### src/rtl/vga_timing_pkg.sv
// vga_timing_pkg: shared timing defaults for the VGA sync generator.
//   Holds the 640x480@60 porch/sync widths, the derived line/frame
//   totals, the counter width and the RGB332 pixel format constants.
package vga_timing_pkg;

  localparam int DEF_CLK_DIV  = 2;

  localparam int DEF_H_ACTIVE = 640;
  localparam int DEF_H_FP     = 16;
  localparam int DEF_H_SYNC   = 96;
  localparam int DEF_H_BP     = 48;

  localparam int DEF_V_ACTIVE = 480;
  localparam int DEF_V_FP     = 10;
  localparam int DEF_V_SYNC   = 2;
  localparam int DEF_V_BP     = 33;

  localparam logic DEF_HS_POL = 1'b0;
  localparam logic DEF_VS_POL = 1'b0;

  localparam int CNT_W = 10;
  localparam int CNT_LIMIT = 1 << CNT_W;

  localparam int RGB_W = 8;
  localparam logic [RGB_W-1:0] RGB_BLACK = '0;

  // Total period of one axis: visible + front porch + sync + back porch.
  function automatic int axis_total(input int active, input int fp,
                                    input int sync, input int bp);
    return active + fp + sync + bp;
  endfunction

  localparam int DEF_H_TOTAL = axis_total(DEF_H_ACTIVE, DEF_H_FP, DEF_H_SYNC, DEF_H_BP);
  localparam int DEF_V_TOTAL = axis_total(DEF_V_ACTIVE, DEF_V_FP, DEF_V_SYNC, DEF_V_BP);

endpackage

### src/rtl/vga_axis_counter.sv
// vga_axis_counter: one timing axis (horizontal or vertical).
//   Counts 0..TOTAL-1 on each inc strobe and wraps to 0.
// Ports:
//   clk, reset  clock and asynchronous active-high reset
//   inc         advance the count by one this clock
//   count       current position on the axis
//   wrap        high while count is at TOTAL-1 (next inc wraps)
//   sync_act    high while count lies in [SYNC_START, SYNC_START+SYNC_LEN-1]
module vga_axis_counter
  import vga_timing_pkg::*;
#(
  parameter int TOTAL      = DEF_H_TOTAL,
  parameter int SYNC_START = DEF_H_ACTIVE + DEF_H_FP,
  parameter int SYNC_LEN   = DEF_H_SYNC
) (
  input  logic             clk,
  input  logic             reset,
  input  logic             inc,
  output logic [CNT_W-1:0] count,
  output logic             wrap,
  output logic             sync_act
);

  localparam logic [CNT_W-1:0] LAST       = CNT_W'(TOTAL - 1);
  localparam logic [CNT_W-1:0] SYNC_FIRST = CNT_W'(SYNC_START);
  localparam logic [CNT_W-1:0] SYNC_LAST  = CNT_W'(SYNC_START + SYNC_LEN - 1);

  assign wrap     = (count == LAST);
  assign sync_act = (count >= SYNC_FIRST) && (count <= SYNC_LAST);

  always_ff @(posedge clk or posedge reset) begin
    if (reset) begin
      count <= '0;
    end else if (inc) begin
      count <= wrap ? '0 : count + CNT_W'(1);
    end
  end

endmodule

### src/rtl/vga_sync_gen.sv
// vga_sync_gen: VGA timing generator with registered, blanked RGB output.
//   A clock divider produces a one-clk pix_en strobe per pixel; horizontal
//   and vertical axis counters advance on it. The pixel generator reads
//   h_count/v_count and returns RGB332 on rgb_in in the same pixel slot.
//   RGB, HSYNC and VSYNC are registered together on pix_en so the DAC
//   pins stay mutually aligned (one pixel behind the counters).
// Ports:
//   clk, reset  system clock, asynchronous active-high reset
//   pix_en      one-clk strobe per pixel
//   h_count     current column, 0..H_TOTAL-1
//   v_count     current line, 0..V_TOTAL-1
//   video_on    counters are inside the visible area (combinational)
//   frame_tick  one-clk pulse after the last pixel of a frame
//   rgb_in      RGB332 for the current (h_count, v_count)
//   vga_rgb     registered RGB332, forced black outside the visible area
//   vga_hs      registered HSYNC
//   vga_vs      registered VSYNC
module vga_sync_gen
  import vga_timing_pkg::*;
#(
  parameter int   CLK_DIV  = DEF_CLK_DIV,
  parameter int   H_ACTIVE = DEF_H_ACTIVE,
  parameter int   H_FP     = DEF_H_FP,
  parameter int   H_SYNC   = DEF_H_SYNC,
  parameter int   H_BP     = DEF_H_BP,
  parameter int   V_ACTIVE = DEF_V_ACTIVE,
  parameter int   V_FP     = DEF_V_FP,
  parameter int   V_SYNC   = DEF_V_SYNC,
  parameter int   V_BP     = DEF_V_BP,
  parameter logic HS_POL   = DEF_HS_POL,
  parameter logic VS_POL   = DEF_VS_POL
) (
  input  logic             clk,
  input  logic             reset,
  output logic             pix_en,
  output logic [CNT_W-1:0] h_count,
  output logic [CNT_W-1:0] v_count,
  output logic             video_on,
  output logic             frame_tick,
  input  logic [RGB_W-1:0] rgb_in,
  output logic [RGB_W-1:0] vga_rgb,
  output logic             vga_hs,
  output logic             vga_vs
);

  localparam int H_TOTAL = axis_total(H_ACTIVE, H_FP, H_SYNC, H_BP);
  localparam int V_TOTAL = axis_total(V_ACTIVE, V_FP, V_SYNC, V_BP);

  if (H_TOTAL > CNT_LIMIT || V_TOTAL > CNT_LIMIT || CLK_DIV < 1) begin : g_bad_params
    $error("vga_sync_gen: totals must fit 10-bit counters and CLK_DIV must be >= 1");
  end

  // A one-bit divider is kept for CLK_DIV=1; it simply stays at 0 so
  // pix_en is high on every clock after reset.
  localparam int DIV_W = (CLK_DIV > 1) ? $clog2(CLK_DIV) : 1;
  localparam logic [DIV_W-1:0] DIV_LAST = DIV_W'(CLK_DIV - 1);

  logic [DIV_W-1:0] div_cnt;

  always_ff @(posedge clk or posedge reset) begin
    if (reset) begin
      div_cnt <= '0;
      pix_en  <= 1'b0;
    end else begin
      pix_en  <= (div_cnt == DIV_LAST);
      div_cnt <= (div_cnt == DIV_LAST) ? '0 : div_cnt + DIV_W'(1);
    end
  end

  logic h_wrap;
  logic v_wrap;
  logic hs_act;
  logic vs_act;

  vga_axis_counter #(
    .TOTAL      (H_TOTAL),
    .SYNC_START (H_ACTIVE + H_FP),
    .SYNC_LEN   (H_SYNC)
  ) u_h_axis (
    .clk      (clk),
    .reset    (reset),
    .inc      (pix_en),
    .count    (h_count),
    .wrap     (h_wrap),
    .sync_act (hs_act)
  );

  // The line counter steps only on the pixel that ends a line.
  vga_axis_counter #(
    .TOTAL      (V_TOTAL),
    .SYNC_START (V_ACTIVE + V_FP),
    .SYNC_LEN   (V_SYNC)
  ) u_v_axis (
    .clk      (clk),
    .reset    (reset),
    .inc      (pix_en && h_wrap),
    .count    (v_count),
    .wrap     (v_wrap),
    .sync_act (vs_act)
  );

  assign video_on = (h_count < CNT_W'(H_ACTIVE)) && (v_count < CNT_W'(V_ACTIVE));

  // Output stage: everything here is decoded from the counter values of
  // the pixel being presented, so all pins carry the same one-pixel delay.
  always_ff @(posedge clk or posedge reset) begin
    if (reset) begin
      vga_rgb    <= RGB_BLACK;
      vga_hs     <= ~HS_POL;
      vga_vs     <= ~VS_POL;
      frame_tick <= 1'b0;
    end else begin
      frame_tick <= pix_en && h_wrap && v_wrap;
      if (pix_en) begin
        vga_rgb <= video_on ? rgb_in : RGB_BLACK;
        vga_hs  <= hs_act ? HS_POL : ~HS_POL;
        vga_vs  <= vs_act ? VS_POL : ~VS_POL;
      end
    end
  end

endmodule

### config.mk
export PLATFORM = ihp-sg13g2
export DESIGN_NAME = vga_sync_gen
export DESIGN_NICKNAME = d
export VERILOG_FILES = /design/src/rtl/vga_timing_pkg.sv /design/src/rtl/vga_axis_counter.sv /design/src/rtl/vga_sync_gen.sv
export SDC_FILE = /design/constraint.sdc
export NUM_CORES = 1
export LEC_CHECK = 0
export BUFFER_PORTS_ARGS = -buffer_cell sg13g2_buf_1
export CAP_MARGIN = 25
export CORE_AREA = 18 18 90 93
export CTS_CLUSTER_SIZE = 5
export DETAILED_ROUTE_END_ITERATION = 8
export DIE_AREA = 0 0 108 111
export PLACE_DENSITY = 0.84
export SLEW_MARGIN = 20
export SYNTH_ARGS = -nofsm -noshare
export SYNTH_HDL_FRONTEND = slang
export SYNTH_SLANG_ARGS = --single-unit
### constraint.sdc
create_clock -name clk -period 3.3 [get_ports clk]
set_clock_uncertainty 0.1 [all_clocks]
set_input_delay 0.66 -clock clk [delete_from_list [all_inputs] [get_ports clk]]
set_output_delay 0.66 -clock clk [all_outputs]
set_load 0.01 [all_outputs]
# ---- Yosys cells after proc, flatten, opt, wreduce, memory -nomap -nowiden
# Index checks and enable logic that the tools add are counted.
# Widths: inputs -> output; s select.
dict set report totals {
  ff_bits 33
  inputBits 10
  elab_cells 30
}
dict set report classes {
  add_sub_neg 3
  order_cmp 6
  n_eq_ne 2
  mux 6
  n_reduce_logical 5
}
# cell count
set op_table {}
lappend op_table {{$add 10x1->10 const B} 2}
lappend op_table {{$eq 10x10->1 const B} 2}
lappend op_table {{$mux 10} 2}
lappend op_table {{$ge 10x10->1 const B} 1}
lappend op_table {{$ge 10x9->1 const B} 1}
lappend op_table {{$le 10x10->1 const B} 1}
lappend op_table {{$le 10x9->1 const B} 1}
lappend op_table {{$lt 10x10->1 const B} 1}
lappend op_table {{$lt 10x9->1 const B} 1}
lappend op_table {{$mux 8} 1}
lappend op_table {{$logic_and 1x1->1} 5}
lappend op_table {{$mux 1} 3}
lappend op_table {{$add 1x1->1 const B} 1}

# ---- Logic depth before layout (Yosys ltp)
# Gate-level depths: netlist of the first run.
dict set report depth {
  ltp_word 3
  depth_mapped 8
  mapped_depth_nobuf 5
}

# ---- Cells and area by module
# Synthesis of the first run repeated with hierarchy kept, for this count alone.
dict set report unflattened {
  cells_unflattened 158
  area_unflattened_um2 2854.1
}
# mod n_inst cells_each area_each_um2 seq_area_each_um2
set modules_own_cells {}
lappend modules_own_cells {vga_sync_gen 1 55 1019.7 636.9}
lappend modules_own_cells {{vga_axis_counter (u_h_axis)} 1 51 927.2 489.9}
lappend modules_own_cells {{vga_axis_counter (u_v_axis)} 1 52 907.2 489.9}

# ---- Worst setup path after synthesis of the first run
# OpenSTA, ideal clock, no wires.
dict set report synth_path {
  path_type {register -> output}
  start {register u_v_axis.count[5]}
  end {output video_on}
  t_arrival_ps 649
  required_ps 2540
  path_slack_ps 1891
  stages_incl_launch_ff 4
  n_path_buf 1
  path_cell_list {dfrbpq_1 > and3_1 > a221oi_1 > buf_1}
}
dict set report synth_between {
  elab_chain_cells 2
}
# element line
set synth_rtl {}
lappend synth_rtl {{start, declared} vga_axis_counter.sv:19} ;# output logic [CNT_W-1:0] count,
lappend synth_rtl {{start signal, assigned} vga_axis_counter.sv:35} ;# count <= wrap ? '0 : count + CNT_W'(1);
lappend synth_rtl {{$lt 10x9->1} vga_sync_gen.sv:102} ;# assign video_on = (h_count < CNT_W'(H_ACTIVE)) && (v_count < CNT_W'(V_ACTIVE));
lappend synth_rtl {{$logic_and 1x1->1} vga_sync_gen.sv:102}
lappend synth_rtl {{end, declared} vga_sync_gen.sv:38} ;# output logic video_on,
# No other way between the ends.

# ---- Worst setup path after layout of the first run
# Ends and elaborated chain as after synthesis.

==> results of run 1 <==
[cell type report]
cell class	count	area (sq um)
Timing Repair Buffer	53	385
Sequential cell	33	1620
Clock buffer	9	131
Multi-Input combinational cell	94	956
Clock inverter	7	38.1
Inverter	19	103
Fill cell	281	1910
[per-layer routing]
metal	wire length, microns	vias up	GRT usage
Metal1	-	662	-
Metal2	2750	562	0.162
Metal3	1980	20	0.0859
Metal4	61	0	0
Metal5	0	-	0
[power groups by stage]
stage	registers (uW)	clock network [uW]	logic, uW
6_report	538	203	14.7
5_1_grt	537	227	16.7
4_1_cts	538	208	15.1
3_5_place_dp	544	0	15.0
3_3_place_gp	544	0	14.6
2_1_floorplan	545	0	5.89
[final timing paths]
| check | startpoint | to | slack [ns] | cells after the start |
|---|---|---|---|---|
| max in group asynchronous | reset | vga_rgb[6] | 1.91 | 4 |
| worst max register to register | pix_en | u_v_axis.count[3] | 1.87 | 6 |
| worst min register to register | div_cnt | pix_en | 0.11 | 0 |
| worst min-delay path | div_cnt | pix_en | 0.11 | 0 |
| min in group asynchronous | reset | u_v_axis.count[6] | 0.66 | 2 |
| worst max-delay path | u_v_axis.count[5] | video_on | 1.62 | 3 |
[cell usage after synthesis]
cell type and n:
a21oi_1 1, a221oi_1 2, a22oi_1 3, and2_1 3, and3_1 4, and4_1 2
buf_1 3, buf_8 3, dfrbpq_1 33, inv_1 19, mux2_1 1, nand2_1 12
nand2b_1 2, nand3_1 17, nand4_1 7, nor2_1 7, nor3_1 1, nor4_1 2
o21ai_1 17, xnor2_1 11, xor2_1 2
[through the flow]
stage	setup slack [ns]	utilization
5_1_grt	1.48	0.629
6_report	1.62	0.629
2_1_floorplan	1.76	-
3_5_place_dp	1.68	0.596
3_3_place_gp	1.72	0.596
4_1_cts	1.61	0.629
[cells in the final DEF, fill, tap and decap left out]
cell | synthesis | final
nor2_1 | 7 | 7
nand4_1 | 7 | 7
a221oi_1 | 2 | 2
a22oi_1 | 3 | 3
and3_1 | 4 | 4
nor3_1 | 1 | 1
buf_4 | 0 | 9
buf_1 | 3 | 53
dfrbpq_1 | 33 | 33
nand3_1 | 17 | 17
nand2b_1 | 2 | 2
nor4_1 | 2 | 2
xor2_1 | 2 | 2
inv_1 | 19 | 26
o21ai_1 | 17 | 17
a21oi_1 | 1 | 1
and2_1 | 3 | 3
mux2_1 | 1 | 1
xnor2_1 | 11 | 11
and4_1 | 2 | 2
nand2_1 | 12 | 12
[worst max-delay path: cells and delay by family (launching register included)]
family	cells	cell delay, ns
simple gates	1	0.13
flops	1	0.23
compound gates	1	0.21
buf+inv	1	0.14
[flip-flops by register name (all words and copies together), names as in the netlist]
signal	cells
div_cnt	1
frame_tick	1
pix_en	1
u_h_axis.count	10
u_v_axis.count	10
vga_hs	1
vga_rgb	8
vga_vs	1
[kinds of logic (layout without fill, tap and decap cells)]
family,count (synthesis),count (layout)
AO/OA/AOI/OAI,23,23
XOR/XNOR,13,13
buffers and inverters,25,88
flip-flops,33,33
multiplexers,1,1
AND/OR/NAND/NOR,57,57
==> flow_summary.toml, run 1 <==
[status]
outcome = "completed"

[min_path]
hold_class = "flop to flop"

[timing]
tightest_slew_ns = 0.270
min_period_ns = 1.68
fin_hold_ws_ns = 0.111
fmax_mhz = 595
hold_viol = 0
drv_fanout = 0
setup_tns_ns = 0
fin_crit_sh = 0.510
timing.final.max_slew_violations = 0
maxSlewHeadroom = 0.892
rsz0062_at_grt = "no"
setup_viol = 0

[floorplanning]
io-pin-count = 43
coreArea_sq_um = 5140
taps = 0
dieArea_sq_um = 12000
fp.dieH_microns = 111
num_rows = 19
die_x_microns = 108
initial_core_util = 0.539

[yosys]
synthesis.area_sq_um = 2770
synth-simple-area-share = 0.189
synthTopCellsByArea = "dfrbpq_1 58%, xnor2_1 5.8%, nand3_1 5.6%, o21ai_1 5.6%, inv_1 3.7%"
yosysTopAreaCell = "dfrbpq_1"
yosys_warnings = 1
syn-num-nets = 162
ys_seq_elements = 33
synth_compound_area_frac = 0.0812
synth.mux.area_fraction = 0.00655
yosysSeqAreaShare = 0.584
synth_comb_area_leader = "simple AND/OR/NAND/NOR gates"
netlist_instances = 152
synth_xor_area_frac = 0.0682
ys_types = 21
yosys.area.top_type_share = 0.584
syn_area_per_cell_sq_um = 18.2

[layout]
final_cell_area_sq_um = 3230
drive_gt1_frac = 0.0419
syn_to_final_growth_pct = 16.6
n_antenna_cell = 0
nets = 220
final_cells = 215

[pwr]
fin_total_pwr_uw = 756
ir_worst_vdd_mv = 1.30
pwr-share-comb = 0.019
pwr-share-seq = 0.712
swShare = 0.143
p_int_uw = 648
power.net_switching_uw = 108
power.leakage_uw = 0.131
powerDensity_nw_per_um2 = 234
clkPwrFrac = 0.269

[setup_path]
cp_max_fo = 6
slowest_stage = "dfrbpq_1"
max_stage_delay_ns = 0.23
required_ns = 2.54
critical_path.startpoint_type = "flop"
crit_path_end_kind = "primary output"
cp_cell_sequence = "and3_1 -> a221oi_1 -> buf_1"
crit_arrival_ns = 0.92
crit_type = "flop to primary output"

[routing]
routed_wl_microns = 4790
drc = 0
firstDrtPassIters = 4
ant_nets = 0
drt-initial-drc-count = 57
vias_per_cell = 5.79
wl_per_cell_microns = 22.3
via_count = 1244

[placed_design]
routabilityCongestion = 0.497
io_buffers = 42
placed_area_sq_um = 3060
place_inst = 199
dp_hpwl_microns = 3710

[global_route]
grt_usage = 0.0591
grt_overflow = 0
grt_pass1_wl_microns = 7780
grt_pass1_vias = 1274
grt_max_degree = 9
antenna_found_initial = 0

[cts]
cts-hold-fix-buffers = 0
clock_latency_ns = 0.22
cts_tree = "built"
cts_setup_buffers = 0
cts_root_buf = "buf_4"
h-tree-depth = 3
clk_pin_slew_ns = 0.04
numCtsBuffers = 9
cts-resized-gates = 0
clkSinkCount = 33
clockBufferDepth = 2

[job]
max-cap-violations = 0
Power figures use the tool's default switching activity.
==> inputs of run 2 (changes only) <==
--- a/config.mk
+++ b/config.mk
@@ -7,11 +7,11 @@
 export LEC_CHECK = 0
 export BUFFER_PORTS_ARGS = -buffer_cell sg13g2_buf_1
 export CAP_MARGIN = 25
-export CORE_AREA = 18 18 90 93
+export CORE_AREA = 18 18 96 99
 export CTS_CLUSTER_SIZE = 5
 export DETAILED_ROUTE_END_ITERATION = 8
-export DIE_AREA = 0 0 108 111
-export PLACE_DENSITY = 0.84
+export DIE_AREA = 0 0 114 117
+export PLACE_DENSITY = 0.76
 export SLEW_MARGIN = 20
 export SYNTH_ARGS = -nofsm -noshare
 export SYNTH_HDL_FRONTEND = slang
==> constraint.sdc (replaced) <==
create_clock -name clk -period 1.45 [get_ports clk]
set_clock_uncertainty 0.1 [all_clocks]
set_input_delay 0.29 -clock clk [delete_from_list [all_inputs] [get_ports clk]]
set_output_delay 0.29 -clock clk [all_outputs]
set_load 0.01 [all_outputs]
==> run 2 against run 1 <==
  * Worst hold slack lost 0.0045 ns
  * Register-to-register slack lost 1.8 ns
  * Count of clock-buffer cells in the layout is the same
  * Sequential power grew 130%
  * First-iteration DRC count grew 51%
  * Cell count grew 2.8%
  * Non-clock buffer count grew 6
  * Utilization shrank 9.7 points
  * Total power grew 130%
  * Setup slack lost 1.5 ns
  * Global-route usage shrank 0.57 points
  * Combinational power grew 150%
  * Critical endpoint unchanged
==> flow_summary.toml, run 2 (synthesis results as in run 1) <==
[placed_design]
placed_area_sq_um = 3100
dp_hpwl_microns = 3850
io_buffers = 42
routabilityCongestion = 0.469

[cts]
cts_root_buf = "buf_4"
clkSinkCount = 33
clk_pin_slew_ns = 0.04
numCtsBuffers = 9
clock_latency_ns = 0.22
cts_tree = "built"
h-tree-depth = 3
clockBufferDepth = 2

[global_route]
grtUsagemetal2 = 0.148
grt_usage = 0.0534
grt_overflow = 0
grt_max_degree = 9
grt.metal4_usage = 0
grt_pass1_wl_microns = 7840
grt_pass1_vias = 1194
grt-busiest-layer = "Metal2"
antenna_found_initial = 0
grt_use_metal3 = 0.0734

[layout]
layout_commonest_cell = "buf_1"
largestRegisters = "u_h_axis.count x10, u_v_axis.count x10, vga_rgb x8"
multi_input_area_sq_um = 956
nets = 226
final_cell_mix = "56 x buf_1, 33 x dfrbpq_1, 26 x inv_1"
drive_gt1_frac = 0.0543
fill_cells = 352
n_antenna_cell = 0
syn_to_final_growth_pct = 18.6
regArea_sq_um = 1620
final_cell_area_sq_um = 3280

[routing]
routed_wl_microns = 4960
firstDrtPassIters = 4
drt-initial-drc-count = 86
drc = 0
wl_per_cell_microns = 22.5
metal2Wirelength_microns = 2960
ant_nets = 0
via_count = 1242
route.metal4.wl_microns = 69
vias_per_cell = 5.62
wl_metal3_microns = 1940

[floorplanning]
num_rows = 21
io-pin-count = 43
dieArea_sq_um = 13300
fp.dieH_microns = 117
initial_core_util = 0.449
die_x_microns = 114
coreArea_sq_um = 6170
taps = 0

[timing]
maxSlewHeadroom = 0.887
min_period_ns = 1.36
setup_tns_ns = 0
hold_viol = 0
timing.final.max_slew_violations = 0
setup_viol = 0
fin_crit_sh = 0.938
fmax_mhz = 735
tightest_slew_ns = 0.284
drv_fanout = 0
fin_hold_ws_ns = 0.107
rsz0062_at_grt = "no"

[status]
outcome = "completed"

[setup_path]
cp-startpoint = "u_v_axis.count[6]"
slowest_stage = "dfrbpq_1"
max_stage_delay_ns = 0.22
r2r_slack_ns = 0.11
reg2regPathDepth = 6
endpoint = "video_on"
rr_endpoint = "u_v_axis.count[3]"
r2r-start = "pix_en"
crit_arrival_ns = 0.97
crit_type = "flop to primary output"
cp_cell_sequence = "and3_1 -> a221oi_1 -> buf_2 -> buf_1"
critical_path.startpoint_type = "flop"
crit_path_end_kind = "primary output"
required_ns = 1.06
cp_max_fo = 5

[pwr]
ir_worst_vdd_mv = 8.90
fin_total_pwr_uw = 1720
power.leakage_uw = 0.194
powerDensity_nw_per_um2 = 524

[min_path]
hold_class = "flop to flop"
min_path_cells = 0

[job]
max-cap-violations = 0
==> run 2: cell types whose count changed in the layout (fill, tap and decap cells not counted) <==
cell	before	now
buf_2	0	2
buf_4	9	10
buf_1	53	56
==> run 2: area by class of cell <==
| cell class | instances | share of cell area |
|---|---|---|
| Sequential cell | 33 | 0.492 |
| Multi-Input combinational cell | 94 | 0.291 |
| Timing Repair Buffer | 59 | 0.134 |
| Clock buffer | 9 | 0.0398 |
| Inverter | 19 | 0.0315 |
| Clock inverter | 7 | 0.0116 |
==> run 2: worst max-delay path: cells and delay by family, from the launching register on <==
family,cells,cell delay [ns]
and+or+nand+nor,1,0.14
AOI/OAI and AO/OA,1,0.16
DFF,1,0.22
buffers and inverters,2,0.23
==> run 2: what timing repair did <==
action / 4_1_cts / 5_1_grt
resized for setup: 0 / 0
setup buffers: 0 / 2
endpoints found under the setup margin: 0 / 1
hold buffers: 0 / 0
==> run 2: stage by stage <==
stage,setup slack (ns),instances,util
global route,0.00201,221,0.532
floorplan,0.148,152,-
global placement,0.159,203,0.502
CTS,0.00290,219,0.529
detailed placement,0.121,203,0.502
finish,0.0902,221,0.532
==> run 2: worst min-delay path by stage <==
stage | endpoint | from | slack, ns
after floorplan | pix_en | div_cnt | 0.09
after global placement | pix_en | div_cnt | 0.1
after detailed placement | pix_en | div_cnt | 0.10
after CTS | pix_en | div_cnt | 0.11
after global routing | pix_en | div_cnt | 0.12
final | pix_en | div_cnt | 0.11
==> run 2: layer usage <==
layer,share of wire,vias up
Metal1,-,688
Metal2,0.60,535
Metal3,0.39,19
Metal4,0.014,0
Metal5,0,-
==> run 2: report_power, final <==
part	internal [uW]	switching (uW)
Clock	241	219
Combinational	13.8	22.6
Sequential	1220	2.90
